`config.mk`:
```
export PLATFORM = asap7
export DESIGN_NAME = rs_queue
export DESIGN_NICKNAME = d
export VERILOG_FILES = /design/src/rtl/rs_queue.sv
export SDC_FILE = /design/constraint.sdc
export NUM_CORES = 1
export LEC_CHECK = 0
export BUFFER_PORTS_ARGS = -buffer_cell BUFx2_ASAP7_75t_R
export CAP_MARGIN = 20
export CORE_MARGIN = 1
export CORE_UTILIZATION = 55
export CORNER = BC
export DETAILED_ROUTE_END_ITERATION = 7
export GPL_ROUTABILITY_DRIVEN = 0
export PLACE_DENSITY_LB_ADDON = 0.12
export SKIP_LAST_GASP = 1
export SLEW_MARGIN = 40
export SYNTH_ARGS = -nofsm -noshare
export SYNTH_HDL_FRONTEND = slang
export SYNTH_SLANG_ARGS = --single-unit
```
`constraint.sdc`:
```
# times in ps, capacitances in fF
create_clock -name clk -period 240 [get_ports clk]
set_input_delay 24 -clock clk [delete_from_list [all_inputs] [get_ports clk]]
set_output_delay 24 -clock clk [all_outputs]
set_load 3 [all_outputs]
```
`src/rtl/rs_queue.sv`:
```
// rs_queue: multi-entry reservation station between dispatch and one FU.
// Entries capture missing operands from the CDB (including the op being
// dispatched this cycle) and one ready entry is issued per cycle over a
// valid/ready handshake.
// Optional feature: define RS_OLDEST_FIRST_EN to select the oldest ready entry
// through an age matrix; otherwise the lowest-index ready entry is selected.

// Per-entry storage: payload, source tags, readiness and captured values.
module rs_entry #(
  parameter int NSRC = 2,
  parameter int DW   = 8,
  parameter int OPW  = 8,
  parameter int TW   = 4
) (
  input  logic               clk,
  input  logic               rst,
  input  logic               alloc,
  input  logic               free,
  input  logic               flush,
  input  logic [OPW-1:0]     op_in,
  input  logic [DW-1:0]      wbs_in,
  input  logic [DW-1:0]      flag_in,
  input  logic [TW-1:0]      robid_in,
  input  logic [NSRC*TW-1:0] srcids_in,
  input  logic [NSRC-1:0]    srcrdy_in,
  input  logic [NSRC*DW-1:0] srcvals_in,
  input  logic               cdbvalid,
  input  logic [TW-1:0]      cdbtag,
  input  logic [DW-1:0]      cdbval,
  output logic               valid,
  output logic               ready,
  output logic [OPW-1:0]     op,
  output logic [DW-1:0]      wbs,
  output logic [DW-1:0]      flag,
  output logic [TW-1:0]      robid,
  output logic [NSRC*DW-1:0] srcvals
);
  logic [NSRC-1:0]          rdy_q;
  logic [NSRC-1:0][TW-1:0]  id_q;
  logic [NSRC-1:0][DW-1:0]  val_q;

  assign srcvals = val_q;
  assign ready   = valid & (&rdy_q);

  // Allocation loads the op (with same-cycle CDB bypass); otherwise wake up.
  always_ff @(posedge clk or negedge rst) begin
    if (!rst) begin
      valid <= 1'b0;
      op    <= '0;
      wbs   <= '0;
      flag  <= '0;
      robid <= '0;
      rdy_q <= '0;
      id_q  <= '0;
      val_q <= '0;
    end else if (flush) begin
      valid <= 1'b0;
    end else if (alloc) begin
      valid <= 1'b1;
      op    <= op_in;
      wbs   <= wbs_in;
      flag  <= flag_in;
      robid <= robid_in;
      for (int i = 0; i < NSRC; i++) begin
        id_q[i] <= srcids_in[i*TW +: TW];
        if (srcrdy_in[i]) begin
          rdy_q[i] <= 1'b1;
          val_q[i] <= srcvals_in[i*DW +: DW];
        end else if (cdbvalid && srcids_in[i*TW +: TW] == cdbtag) begin
          rdy_q[i] <= 1'b1;
          val_q[i] <= cdbval;
        end else begin
          rdy_q[i] <= 1'b0;
          val_q[i] <= '0;
        end
      end
    end else begin
      if (free) valid <= 1'b0;
      for (int i = 0; i < NSRC; i++) begin
        if (valid && !rdy_q[i] && cdbvalid && id_q[i] == cdbtag) begin
          rdy_q[i] <= 1'b1;
          val_q[i] <= cdbval;
        end
      end
    end
  end
endmodule

module rs_queue #(
  parameter int DEPTH = 4,
  parameter int NSRC  = 2,
  parameter int DW    = 8,
  parameter int OPW   = 8,
  parameter int TW    = 4,
  localparam int CW   = $clog2(DEPTH+1),
  localparam int IW   = $clog2(DEPTH)
) (
  input  logic               clk,
  input  logic               rst,
  input  logic               dispvalid,
  output logic               dispready,
  input  logic [OPW-1:0]     operandin,
  input  logic [DW-1:0]      wbsin,
  input  logic [DW-1:0]      flagin,
  input  logic [TW-1:0]      robidin,
  input  logic [NSRC*TW-1:0] srcidsin,
  input  logic [NSRC-1:0]    srcrdyin,
  input  logic [NSRC*DW-1:0] srcvalsin,
  input  logic               cdbvalid,
  input  logic [TW-1:0]      cdbtag,
  input  logic [DW-1:0]      cdbval,
  output logic               issuevalid,
  input  logic               issueready,
  output logic [OPW-1:0]     operandout,
  output logic [DW-1:0]      wbsout,
  output logic [NSRC*DW-1:0] srcvalsout,
  output logic [DW-1:0]      flagout,
  output logic [TW-1:0]      robidout,
  input  logic               flush,
  output logic [CW-1:0]      count
);
  logic [DEPTH-1:0]                ent_v, ent_rdy, alloc_oh, free_oh;
  logic [DEPTH-1:0][OPW-1:0]       ent_op;
  logic [DEPTH-1:0][DW-1:0]        ent_wbs, ent_flag;
  logic [DEPTH-1:0][TW-1:0]        ent_rob;
  logic [DEPTH-1:0][NSRC*DW-1:0]   ent_sv;
  logic                            disp_fire, issue_fire, alloc_found;
  logic                            pick_any, sel_any, lock_q;
  logic [IW-1:0]                   pick_idx, sel_idx, lock_idx_q;

  assign disp_fire  = dispvalid & dispready & ~flush;
  assign issue_fire = issuevalid & issueready;

  for (genvar g = 0; g < DEPTH; g++) begin : g_ent
    rs_entry #(.NSRC(NSRC), .DW(DW), .OPW(OPW), .TW(TW)) u_ent (
      .clk, .rst,
      .alloc(alloc_oh[g]), .free(free_oh[g]), .flush,
      .op_in(operandin), .wbs_in(wbsin), .flag_in(flagin), .robid_in(robidin),
      .srcids_in(srcidsin), .srcrdy_in(srcrdyin), .srcvals_in(srcvalsin),
      .cdbvalid, .cdbtag, .cdbval,
      .valid(ent_v[g]), .ready(ent_rdy[g]), .op(ent_op[g]), .wbs(ent_wbs[g]),
      .flag(ent_flag[g]), .robid(ent_rob[g]), .srcvals(ent_sv[g])
    );
  end

  // Occupancy is the population count of valid entries.
  always_comb begin
    count = '0;
    for (int i = 0; i < DEPTH; i++) count = count + CW'(ent_v[i]);
  end

  // Slots freed by this cycle's issue are still valid here, so not reused yet.
  assign dispready = (count < CW'(DEPTH));

  // Allocate the lowest-index free entry.
  always_comb begin
    alloc_oh    = '0;
    alloc_found = 1'b0;
    for (int i = 0; i < DEPTH; i++) begin
      if (!ent_v[i] && !alloc_found) begin
        alloc_oh[i] = disp_fire;
        alloc_found = 1'b1;
      end
    end
  end

`ifdef RS_OLDEST_FIRST_EN
  // age_q[r][c]=1: entry r is older than entry c.
  logic [DEPTH-1:0][DEPTH-1:0] age_q;
  logic                        older;

  // A new entry is younger than everything currently held.
  always_ff @(posedge clk or negedge rst) begin
    if (!rst) begin
      age_q <= '0;
    end else begin
      for (int k = 0; k < DEPTH; k++) begin
        if (alloc_oh[k]) begin
          for (int r = 0; r < DEPTH; r++) begin
            age_q[k][r] <= 1'b0;
            if (r != k) age_q[r][k] <= 1'b1;
          end
        end
      end
    end
  end

  // Oldest candidate: no other candidate is older than it.
  always_comb begin
    pick_any = 1'b0;
    pick_idx = '0;
    older    = 1'b0;
    for (int i = 0; i < DEPTH; i++) begin
      older = 1'b0;
      for (int j = 0; j < DEPTH; j++)
        if (j != i && ent_rdy[j] && age_q[j][i]) older = 1'b1;
      if (ent_rdy[i] && !older) begin
        pick_any = 1'b1;
        pick_idx = IW'(i);
      end
    end
  end
`else
  // Lowest-index candidate wins (scan downward so the last hit is lowest).
  always_comb begin
    pick_any = 1'b0;
    pick_idx = '0;
    for (int i = DEPTH-1; i >= 0; i--) begin
      if (ent_rdy[i]) begin
        pick_any = 1'b1;
        pick_idx = IW'(i);
      end
    end
  end
`endif

  // A stalled presentation stays locked so the FU sees a stable op.
  always_comb begin
    sel_idx = lock_q ? lock_idx_q : pick_idx;
    sel_any = lock_q ? ent_rdy[lock_idx_q] : pick_any;
  end

  assign issuevalid = sel_any & ~flush;

  // Remember the presented entry while the FU back-pressures.
  always_ff @(posedge clk or negedge rst) begin
    if (!rst) begin
      lock_q     <= 1'b0;
      lock_idx_q <= '0;
    end else begin
      lock_q     <= issuevalid & ~issueready;
      lock_idx_q <= sel_idx;
    end
  end

  // Release the issued entry; drive zeros when nothing is presented.
  always_comb begin
    free_oh    = '0;
    operandout = '0;
    wbsout     = '0;
    flagout    = '0;
    robidout   = '0;
    srcvalsout = '0;
    if (issuevalid) begin
      free_oh[sel_idx] = issueready;
      operandout       = ent_op[sel_idx];
      wbsout           = ent_wbs[sel_idx];
      flagout          = ent_flag[sel_idx];
      robidout         = ent_rob[sel_idx];
      srcvalsout       = ent_sv[sel_idx];
    end
  end
endmodule
```
==> flow_metrics.tcl, run 1 <==
set metrics [dict create \
    area_growth_pct 26.0 \
    die_width_microns 20.4 \
    cts-root-buf "BUFx4" \
    setup_viol 99 \
    ios 121 \
    setup.worst_path.end_class "output pin" \
    critPathMaxStageDelay_ps 46 \
    ys_ff_latch 223 \
    post_drt_wl_per_cell_microns 2.35 \
    rows 67 \
    slew_headroom_pct 63.5 \
    maxCapViolCount 0 \
    total_power_mw 4.44 \
    synth-seq-area-share_pct 45.6 \
    netlist_area_sq_um 185 \
    regToRegStartpoint "g_ent[3].u_ent.valid" \
    die_area_sq_um 415 \
    cts_tree "done" \
    synth_warnings 1 \
    worst_slew_pin_slew_ps 117 \
    clock_latency_ps 75 \
    dp_hpwl_microns 3010 \
    layout_commonest_cell "BUFx2" \
    power.density_mw_per_mm2 19000 \
    min_period_ps 314 \
    arrival_ps 290 \
    wirelength_microns 4640 \
    nets 1897 \
    min_from "wbsin[1]" \
    slowest_stage "DFFASRHQNx1" \
    h-tree-depth 1 \
    pre_cts_slack_ps -2.61 \
    drc 0 \
    cp-startpoint "lock_idx_q[1]" \
    vias_per_cell 7.58 \
    drive_above_1_share_pct 38.6 \
    status "finished, violations left" \
    cts_buffers 26 \
    vdd_ir_drop_max_uv 6020 \
    criticalPathCategory "reg -> out" \
    p_leak_nw 131 \
    finalWorstSetupSlack_ps -74.0 \
    path_clk_slew_ps 12 \
    coreArea_sq_um 331 \
    mostFrequentLayoutCells "257 x BUFx2, 223 x DFFASRHQNx1, 223 x TIEHIx1" \
    vias 14982 \
    grt_max_degree 59 \
    skew_ps 6.72 \
    diodes 0 \
    syn_inst 1295 \
    rsz0062_at_grt "true" \
    hold_viol_final 0 \
    ant_nets 0 \
    crit_chain "OR4x1 > OA211x2 > OA21x2 > OR3x2 > INVx4 > BUFx4f > OA21x2 > BUFx2" \
    dr.pass1.iters 4 \
    portBuffers 120 \
    initial_core_util_pct 56.0 \
    grt_use_total_pct 13.3 \
    ys_types 38 \
    finalCritPeriodShare_pct 131 \
    clockBufferDepth 3 \
    violations "setup timing" \
    synth.avg_cell_area_sq_um 0.143 \
    crit_fanout 5 \
    path_common_cell "OA21x2" \
    grt_pass1_wl_microns 7090 \
    start_kind "flip-flop" \
    cp.required_ps 216 \
    grt_pass1_vias 13513 \
    timing.final.max_slew_violations 0 \
    cts_sinks 223 \
    drt-initial-drc-count 476 \
    tns_ps -3956 \
    hold_path.class "in -> reg" \
    clock.fmax_ghz 3.18 \
    fp.dieH_microns 20.4 \
    grt_overflow 0 \
]
[Yosys cell counts (all sizes together)]
| library cell | n | area share, % |
|---|---|---|
| DFFASRHQN | 223 | 46 |
| AO21 | 213 | 10 |
| INV | 121 | 2.9 |
| BUF | 109 | 4.7 |
| OA21 | 107 | 5.9 |
| AND2 | 101 | 4.8 |
| NOR2 | 101 | 4.8 |
| AND3 | 67 | 3.2 |
| AO32 | 46 | 2.9 |
| OAI22 | 44 | 3.5 |
| XOR2 | 32 | 2.8 |
| OR3 | 24 | 1.1 |
| AO221 | 23 | 1.8 |
| AOI21 | 17 | 1.1 |
| NAND2 | 10 | 0.47 |
| OAI21 | 9 | 0.57 |
| OA31 | 8 | 0.94 |
| AND5 | 7 | 0.82 |
| XNOR2 | 7 | 0.61 |
| AND4 | 5 | 0.28 |
| OR4 | 5 | 0.28 |
| OA211 | 3 | 0.19 |
| NOR3 | 2 | 0.17 |
| OR2 | 2 | 0.094 |
| OR5 | 2 | 0.13 |
| AO31 | 1 | 0.13 |
| AOI22 | 1 | 0.079 |
| FA | 1 | 0.11 |
| NAND3 | 1 | 0.086 |
| OA222 | 1 | 0.094 |
| OA33 | 1 | 0.079 |
| TIEHI | 1 | 0.024 |
[flip-flops by register name, summed over array words and instances (netlist names)]
name and count:
g_ent.u_ent.srcvals 64, lock_q 1, g_ent.u_ent.robid 16, lock_idx_q 2, g_ent.u_ent.id_q 32, g_ent.u_ent.rdy_q 8
g_ent.u_ent.wbs 32, g_ent.u_ent.valid 4, g_ent.u_ent.flag 32, g_ent.u_ent.op 32
[cell type report]
class                   instances  area (sq um)
inverters                     121          5.35
fillers                      1701          97.6
tie cells                     223          9.75
clock buffers                  47          7.25
repair buffers                387          35.5
well taps                     134          3.91
flip-flops and latches        223          84.5
multi-input cells             841          87.3
repair inverters                1        0.0729
[worst max-delay path: cells and delay by family (launching register included)]
kind / cells / cell delay, ps
and+or+nand+nor: 2 / 58
DFF: 1 / 46
AOI/OAI and AO/OA: 3 / 60
buffers and inverters: 3 / 49
[repair_timing]
| action | 4_1_cts | 5_1_grt |
|---|---|---|
| setup buffers | 8 | 4 |
| setup endpoints to repair | 79 | 163 |
| hold buffers | 147 | 19 |
| endpoints found under the hold margin | 244 | 42 |
| gates cloned | 7 | 0 |
| gates resized for setup | 103 | 5 |
| pin swaps | 8 | 6 |
[worst paths after layout]
check | end | depth (start not counted) | slack, ps
setup / recovery | wbsout[7] | 8 | -74
hold / removal | g_ent[3].u_ent.wbs[1] | 5 | 2
setup reg to reg | g_ent[3].u_ent.id_q[5] | 10 | -16
hold reg to reg | g_ent[0].u_ent.wbs[1] | 2 | 48
max in group asynchronous | g_ent[2].u_ent.wbs[2] | 5 | 179
min in group asynchronous | g_ent[3].u_ent.id_q[4] | 5 | 9
[routing by layer]
layer,vias up,track usage [%],wire length (microns)
M6,2,0.0764,2
M2,8183,32.3,1510
M3,1326,27.7,2290
M7,-,0.0684,2
M5,3,2.28,138
M1,5320,-,-
M4,148,2.74,687
[cells by family (layout without fill, tap and decap cells)]
kind of cell	after synthesis	count (layout)	share of synthesized area, %
xor gates and xnor gates	39	39	3.37
DFF	223	223	45.6
adders and majority gates	1	1	0.110
and+or+nand+nor	327	327	16.1
buffers and inverters	230	556	7.52
AOI/OAI and AO/OA	474	474	27.2
other	1	223	0.0236
[stage by stage]
step	cell area, sq um	cells	hold WS [ps]	util, %
finish	234	1977	2.32	70.5
floorplan	195	1517	7.10	-
global placement	209	1746	37.0	63.1
CTS	232	1955	0.0980	70.0
global route	234	1977	0.0482	70.5
detailed placement	209	1746	37.3	63.1
[report_power, final]
part / total [mW] / internal, mW / switching (mW)
clock network: 1.26 / 0.757 / 0.503
registers: 1.82 / 1.63 / 0.188
logic: 1.36 / 0.758 / 0.598
total: 4.44 / 3.15 / 1.29
Note: power is estimated with default switching activity, not from simulation.
==> inputs of run 2 (changes only) <==
--- a/config.mk
+++ b/config.mk
@@ -7,11 +7,14 @@
 export LEC_CHECK = 0
 export BUFFER_PORTS_ARGS = -buffer_cell BUFx2_ASAP7_75t_R
 export CAP_MARGIN = 20
+export CELL_PAD_IN_SITES_DETAIL_PLACEMENT = 0
+export CELL_PAD_IN_SITES_GLOBAL_PLACEMENT = 1
 export CORE_MARGIN = 1
-export CORE_UTILIZATION = 55
+export CORE_UTILIZATION = 44
 export CORNER = BC
 export DETAILED_ROUTE_END_ITERATION = 7
 export GPL_ROUTABILITY_DRIVEN = 0
+export MAX_ROUTING_LAYER = M5
 export PLACE_DENSITY_LB_ADDON = 0.12
 export SKIP_LAST_GASP = 1
 export SLEW_MARGIN = 40
==> flow_metrics.tcl, run 2 (synthesis gave the netlist of run 1 again) <==
set metrics [dict create \
    status "finished, violations left" \
    violations "setup timing" \
    drc 0 \
    cp-startpoint "g_ent[3].u_ent.rdy_q[1]" \
    nets 1935 \
    grt_pass1_vias 13521 \
    wl_m3_microns 2500 \
    dpl.cell_count 1760 \
    vdd_ir_drop_max_uv 5510 \
    vias 15149 \
    die_width_microns 22.5 \
    hold_viol_final 0 \
    cp.required_ps 216 \
    mostFrequentLayoutCells "300 x BUFx2, 223 x DFFASRHQNx1, 223 x TIEHIx1" \
    timing.final.max_slew_violations 0 \
    cts_buffers 28 \
    hold_depth 4 \
    dr.pass1.iters 4 \
    layout_commonest_cell "BUFx2" \
    fp.dieH_microns 22.5 \
    maxCapViolCount 0 \
    die_area_sq_um 508 \
    wirelength_microns 5220 \
    initial_core_util_pct 44.7 \
    start_kind "flip-flop" \
    grt_max_degree 46 \
    path_clk_slew_ps 13 \
    area_growth_pct 28.7 \
    route.m4.wl_microns 556 \
    rr_endpoint "g_ent[3].u_ent.wbs[6]" \
    clockBufferDepth 3 \
    vias_per_cell 7.48 \
    arrival_ps 300 \
    finalCritPeriodShare_pct 135 \
    criticalPathCategory "reg -> out" \
    clock_latency_ps 77 \
    rr_worst_depth 9 \
    min_from "cdbval[4]" \
    slew_headroom_pct 55.5 \
    rsz0062_at_grt "true" \
    ant_nets 0 \
    p_leak_nw 138 \
    pre_cts_slack_ps -4.37 \
    setup.worst_path.end_class "output pin" \
    largest_register_ffs 64 \
    regToRegStartpoint "g_ent[3].u_ent.valid" \
    crit_fanout 14 \
    ios 121 \
    grt_overflow 0 \
    grt_use_total_pct 15.3 \
    postPlaceCellArea_sq_um 209 \
    power.density_mw_per_mm2 18500 \
    h-tree-depth 1 \
    grt_pass1_wl_microns 7580 \
    setup_viol 101 \
    cts_sinks 223 \
    cts_tree "done" \
    fin_area_sq_um 239 \
    coreArea_sq_um 414 \
    min_period_ps 324 \
    highest-signal-layer "M5" \
    hold_path.class "in -> reg" \
    dp_hpwl_microns 3260 \
    hold_end "g_ent[2].u_ent.srcvals[12]" \
    worst_slew_pin_slew_ps 143 \
    portBuffers 120 \
    rrSetupSlack_ps -19 \
    post_drt_wl_per_cell_microns 2.58 \
    drt-initial-drc-count 359 \
    finalWorstSetupSlack_ps -84.4 \
    diodes 0 \
    drive_above_1_share_pct 40.5 \
    drt-m2-wl_microns 2050 \
    clock.fmax_ghz 3.08 \
    final_cells 2025 \
    skew_ps 5.92 \
    rows 75 \
    holdWs_ps 3.64 \
    cts-root-buf "BUFx4" \
]
run 2: changes by cell type in the layout (fill, tap and decap cells not counted), sizes merged:
cell  before  now
BUF      434  466
run 2: where the power goes:
group | switching, mW | internal, mW | leakage, nW
logic | 0.599 | 0.739 | 105
registers | 0.186 | 1.63 | 26.8
clock network | 0.515 | 0.743 | 6.07
total | 1.30 | 3.12 | 138
run 2: timing repair:
| action | CTS | global route |
|---|---|---|
| cloned | 1 | 13 |
| setup endpoints to repair | 53 | 154 |
| resized for setup | 21 | 68 |
| hold buffers | 181 | 1 |
| setup buffers | 4 | 26 |
| hold endpoints to repair | 243 | 2 |
| pin swaps | 2 | 23 |
run 2: worst max path at each step:
stage                                        to  slack, ps
final                            srcvalsout[15]        -84
after floorplan           g_ent[3].u_ent.wbs[1]         -3
after detailed placement             flagout[3]         -4
after global placement               flagout[3]         -4
after CTS                        srcvalsout[13]        -85
after global routing             srcvalsout[15]        -95
run 2: layout make-up:
type                       count  area (sq um)
clock inverter                 1        0.0875
fill                        2225           176
timing repair buffer         424          39.4
sequential                   223          84.5
clock buffer                  42          6.94
tap                          150          4.37
tie                          223          9.75
multi-input combinational    841          88.3
inverter                     121          5.34
run 2: metal layers:
metal	track usage, %	vias up
M1	-	5390
M2	29.0	8632
M3	23.5	1001
M4	2.86	126
M5	1.83	0
M6	-	0
M7	-	-
run 2: per-stage QoR:
step           setup TNS, ps  power (mW)  utilization (%)
3_3_place_gp           -20.9        3.06             50.5
2_1_floorplan          -94.5        2.83                -
6_report               -4332        4.42             57.6
4_1_cts                -3824        4.40             55.7
3_5_place_dp           -29.9        3.07             50.5
5_1_grt                -5114        4.54             57.6
run 2: worst max-delay path, cell delays in order, from the launching register on:
cell         delay, ps
DFFASRHQNx1         47
OR4x1               27
OA211x2             25
OA21x2              18
OR3x1               25
INVx3               15
BUFx6f              19
OA21x2              20
BUFx2               16
==> inputs of run 3 (changes only) <==
--- a/config.mk
+++ b/config.mk
@@ -8,9 +8,9 @@
 export BUFFER_PORTS_ARGS = -buffer_cell BUFx2_ASAP7_75t_R
 export CAP_MARGIN = 20
 export CELL_PAD_IN_SITES_DETAIL_PLACEMENT = 0
-export CELL_PAD_IN_SITES_GLOBAL_PLACEMENT = 1
+export CELL_PAD_IN_SITES_GLOBAL_PLACEMENT = 2
 export CORE_MARGIN = 1
-export CORE_UTILIZATION = 44
+export CORE_UTILIZATION = 37
 export CORNER = BC
 export DETAILED_ROUTE_END_ITERATION = 7
 export GPL_ROUTABILITY_DRIVEN = 0
==> flow_metrics.tcl, run 3 (synthesis gave the netlist of run 1 again) <==
set metrics [dict create \
    cts_tree "done" \
    fp.dieH_microns 24.4 \
    clock_latency_ps 66 \
    grt_pass1_wl_microns 7750 \
    post_drt_wl_per_cell_microns 2.74 \
    critPathMaxStageDelay_ps 44 \
    crit_chain "OR3x2 > OA211x2 > OA21x2 > OR3x1 > INVx3 > BUFx6f > BUFx4f > OA21x2 > BUFx2" \
    cts_buffers 14 \
    crit_fanout 5 \
    hold_viol_final 0 \
    diodes 0 \
    violations "setup timing" \
    cp.required_ps 216 \
    die_area_sq_um 595 \
    drc 0 \
    mostFrequentLayoutCells "235 x BUFx2, 223 x DFFASRHQNx1, 223 x TIEHIx1" \
    arrival_ps 289 \
    drt-initial-drc-count 399 \
    rrSetupSlack_ps -14 \
    skew_ps 8.84 \
    portBuffers 120 \
    min_period_ps 313 \
    setup_viol 88 \
    setup.worst_path.end_class "output pin" \
    postPlaceCellArea_sq_um 211 \
    vdd_ir_drop_max_uv 7070 \
    p_leak_nw 137 \
    rsz0062_at_grt "true" \
    finalCritPeriodShare_pct 130 \
    dr.pass1.iters 4 \
    nets 1881 \
    fin_area_sq_um 236 \
    ios 121 \
    largest_register_ffs 64 \
    finalWorstSetupSlack_ps -72.6 \
    grt_pass1_vias 13170 \
    seq_area_sq_um 84.5 \
    hold_path.class "in -> reg" \
    status "finished, violations left" \
    power.density_mw_per_mm2 18300 \
    clockBufferDepth 3 \
    slew_headroom_pct 56.2 \
    start_kind "flip-flop" \
    fillers 2636 \
    h-tree-depth 1 \
    cts-root-buf "BUFx8" \
    layout_commonest_cell "BUFx2" \
    grt_overflow 0 \
    finalCoreUtilization_pct 47.6 \
    path_clk_slew_ps 15 \
    worst_slew_pin_slew_ps 140 \
    vias 14821 \
    vias_per_cell 7.49 \
    dp_hpwl_microns 3520 \
    coreArea_sq_um 495 \
    grt_max_degree 38 \
    ant_nets 0 \
    area_growth_pct 27.0 \
    path_common_cell "OA21x2" \
    cts_sinks 223 \
    multiInputGateArea_sq_um 89.8 \
    slowest_stage "DFFASRHQNx1" \
    drive_above_1_share_pct 39.6 \
    timing.final.max_slew_violations 0 \
    maxCapViolCount 0 \
    grt_use_total_pct 13.7 \
    rows 82 \
    die_width_microns 24.4 \
    wirelength_microns 5420 \
    initial_core_util_pct 37.5 \
    criticalPathCategory "reg -> out" \
    clock.fmax_ghz 3.20 \
]
-- run 3: changes by cell type in the layout (fill, tap and decap cells not counted), sizes merged --
cell  delta
BUF     -61
AND3     +1
AND4     +1
-- run 3: path summary, 6_finish.rpt --
path | from | to | cells after the start
min reg2reg | g_ent[0].u_ent.op[4] | g_ent[0].u_ent.op[4] | 2
min | cdbval[3] | g_ent[2].u_ent.srcvals[11] | 3
max | g_ent[0].u_ent.rdy_q[0] | srcvalsout[8] | 9
max reg2reg | g_ent[3].u_ent.valid | g_ent[3].u_ent.flag[1] | 10
max in group asynchronous | rst | lock_idx_q[0] | 4
min in group asynchronous | rst | g_ent[0].u_ent.robid[2] | 4
-- run 3: timing repair --
| action | 4_1_cts | 5_1_grt |
|---|---|---|
| endpoints found under the hold margin | 184 | 0 |
| gates resized for setup | 22 | 98 |
| endpoints found under the setup margin | 98 | 158 |
| hold buffers | 119 | 0 |
| pin swaps | 2 | 24 |
| cloned | 1 | 15 |
| setup buffers | 9 | 25 |
-- run 3: where the power goes --
group / internal (mW) / switching [mW] / total, mW
Sequential: 1.63 / 0.190 / 1.82
Clock: 0.641 / 0.513 / 1.15
Combinational: 0.735 / 0.600 / 1.34
-- run 3: metrics by stage --
step / setup TNS, ps / cells / total power, mW / hold WS (ps) / setup slack, ps
2_1_floorplan: -94.5 / 1517 / 2.83 / 7.10 / -3.42
3_3_place_gp: -18.3 / 1788 / 3.08 / 40.0 / -1.91
3_5_place_dp: -68.6 / 1788 / 3.08 / 42.7 / -4.99
4_1_cts: -3171 / 1941 / 4.30 / 0.337 / -70.3
5_1_grt: -4448 / 1980 / 4.44 / 1.63 / -81.3
6_report: -3519 / 1980 / 4.31 / 4.09 / -72.6
-- run 3: worst max-delay path: cells and delay by family (launching register included) --
family	cells	cell delay [ps]
DFF	1	44
AOI/OAI and AO/OA	3	60
and+or+nand+nor	2	57
buffers and inverters	4	58
-- run 3: routing by layer --
layer,vias to the layer above,wire (microns),GRT usage [%]
M4,89,405,1.75
M1,5282,-,-
M7,-,0,-
M3,794,2620,21.3
M6,0,0,-
M5,0,96,1.54
M2,8656,2300,26.4
-- run 3: layout make-up --
class                   instances  area share [%]
multi-input cells             843            38.1
flip-flops and latches        223            35.9
repair buffers                382            15.1
tie cells                     223            4.14
clock buffers                  23            2.37
inverters                     121            2.29
well taps                     164            2.03
clock inverters                 1          0.0309
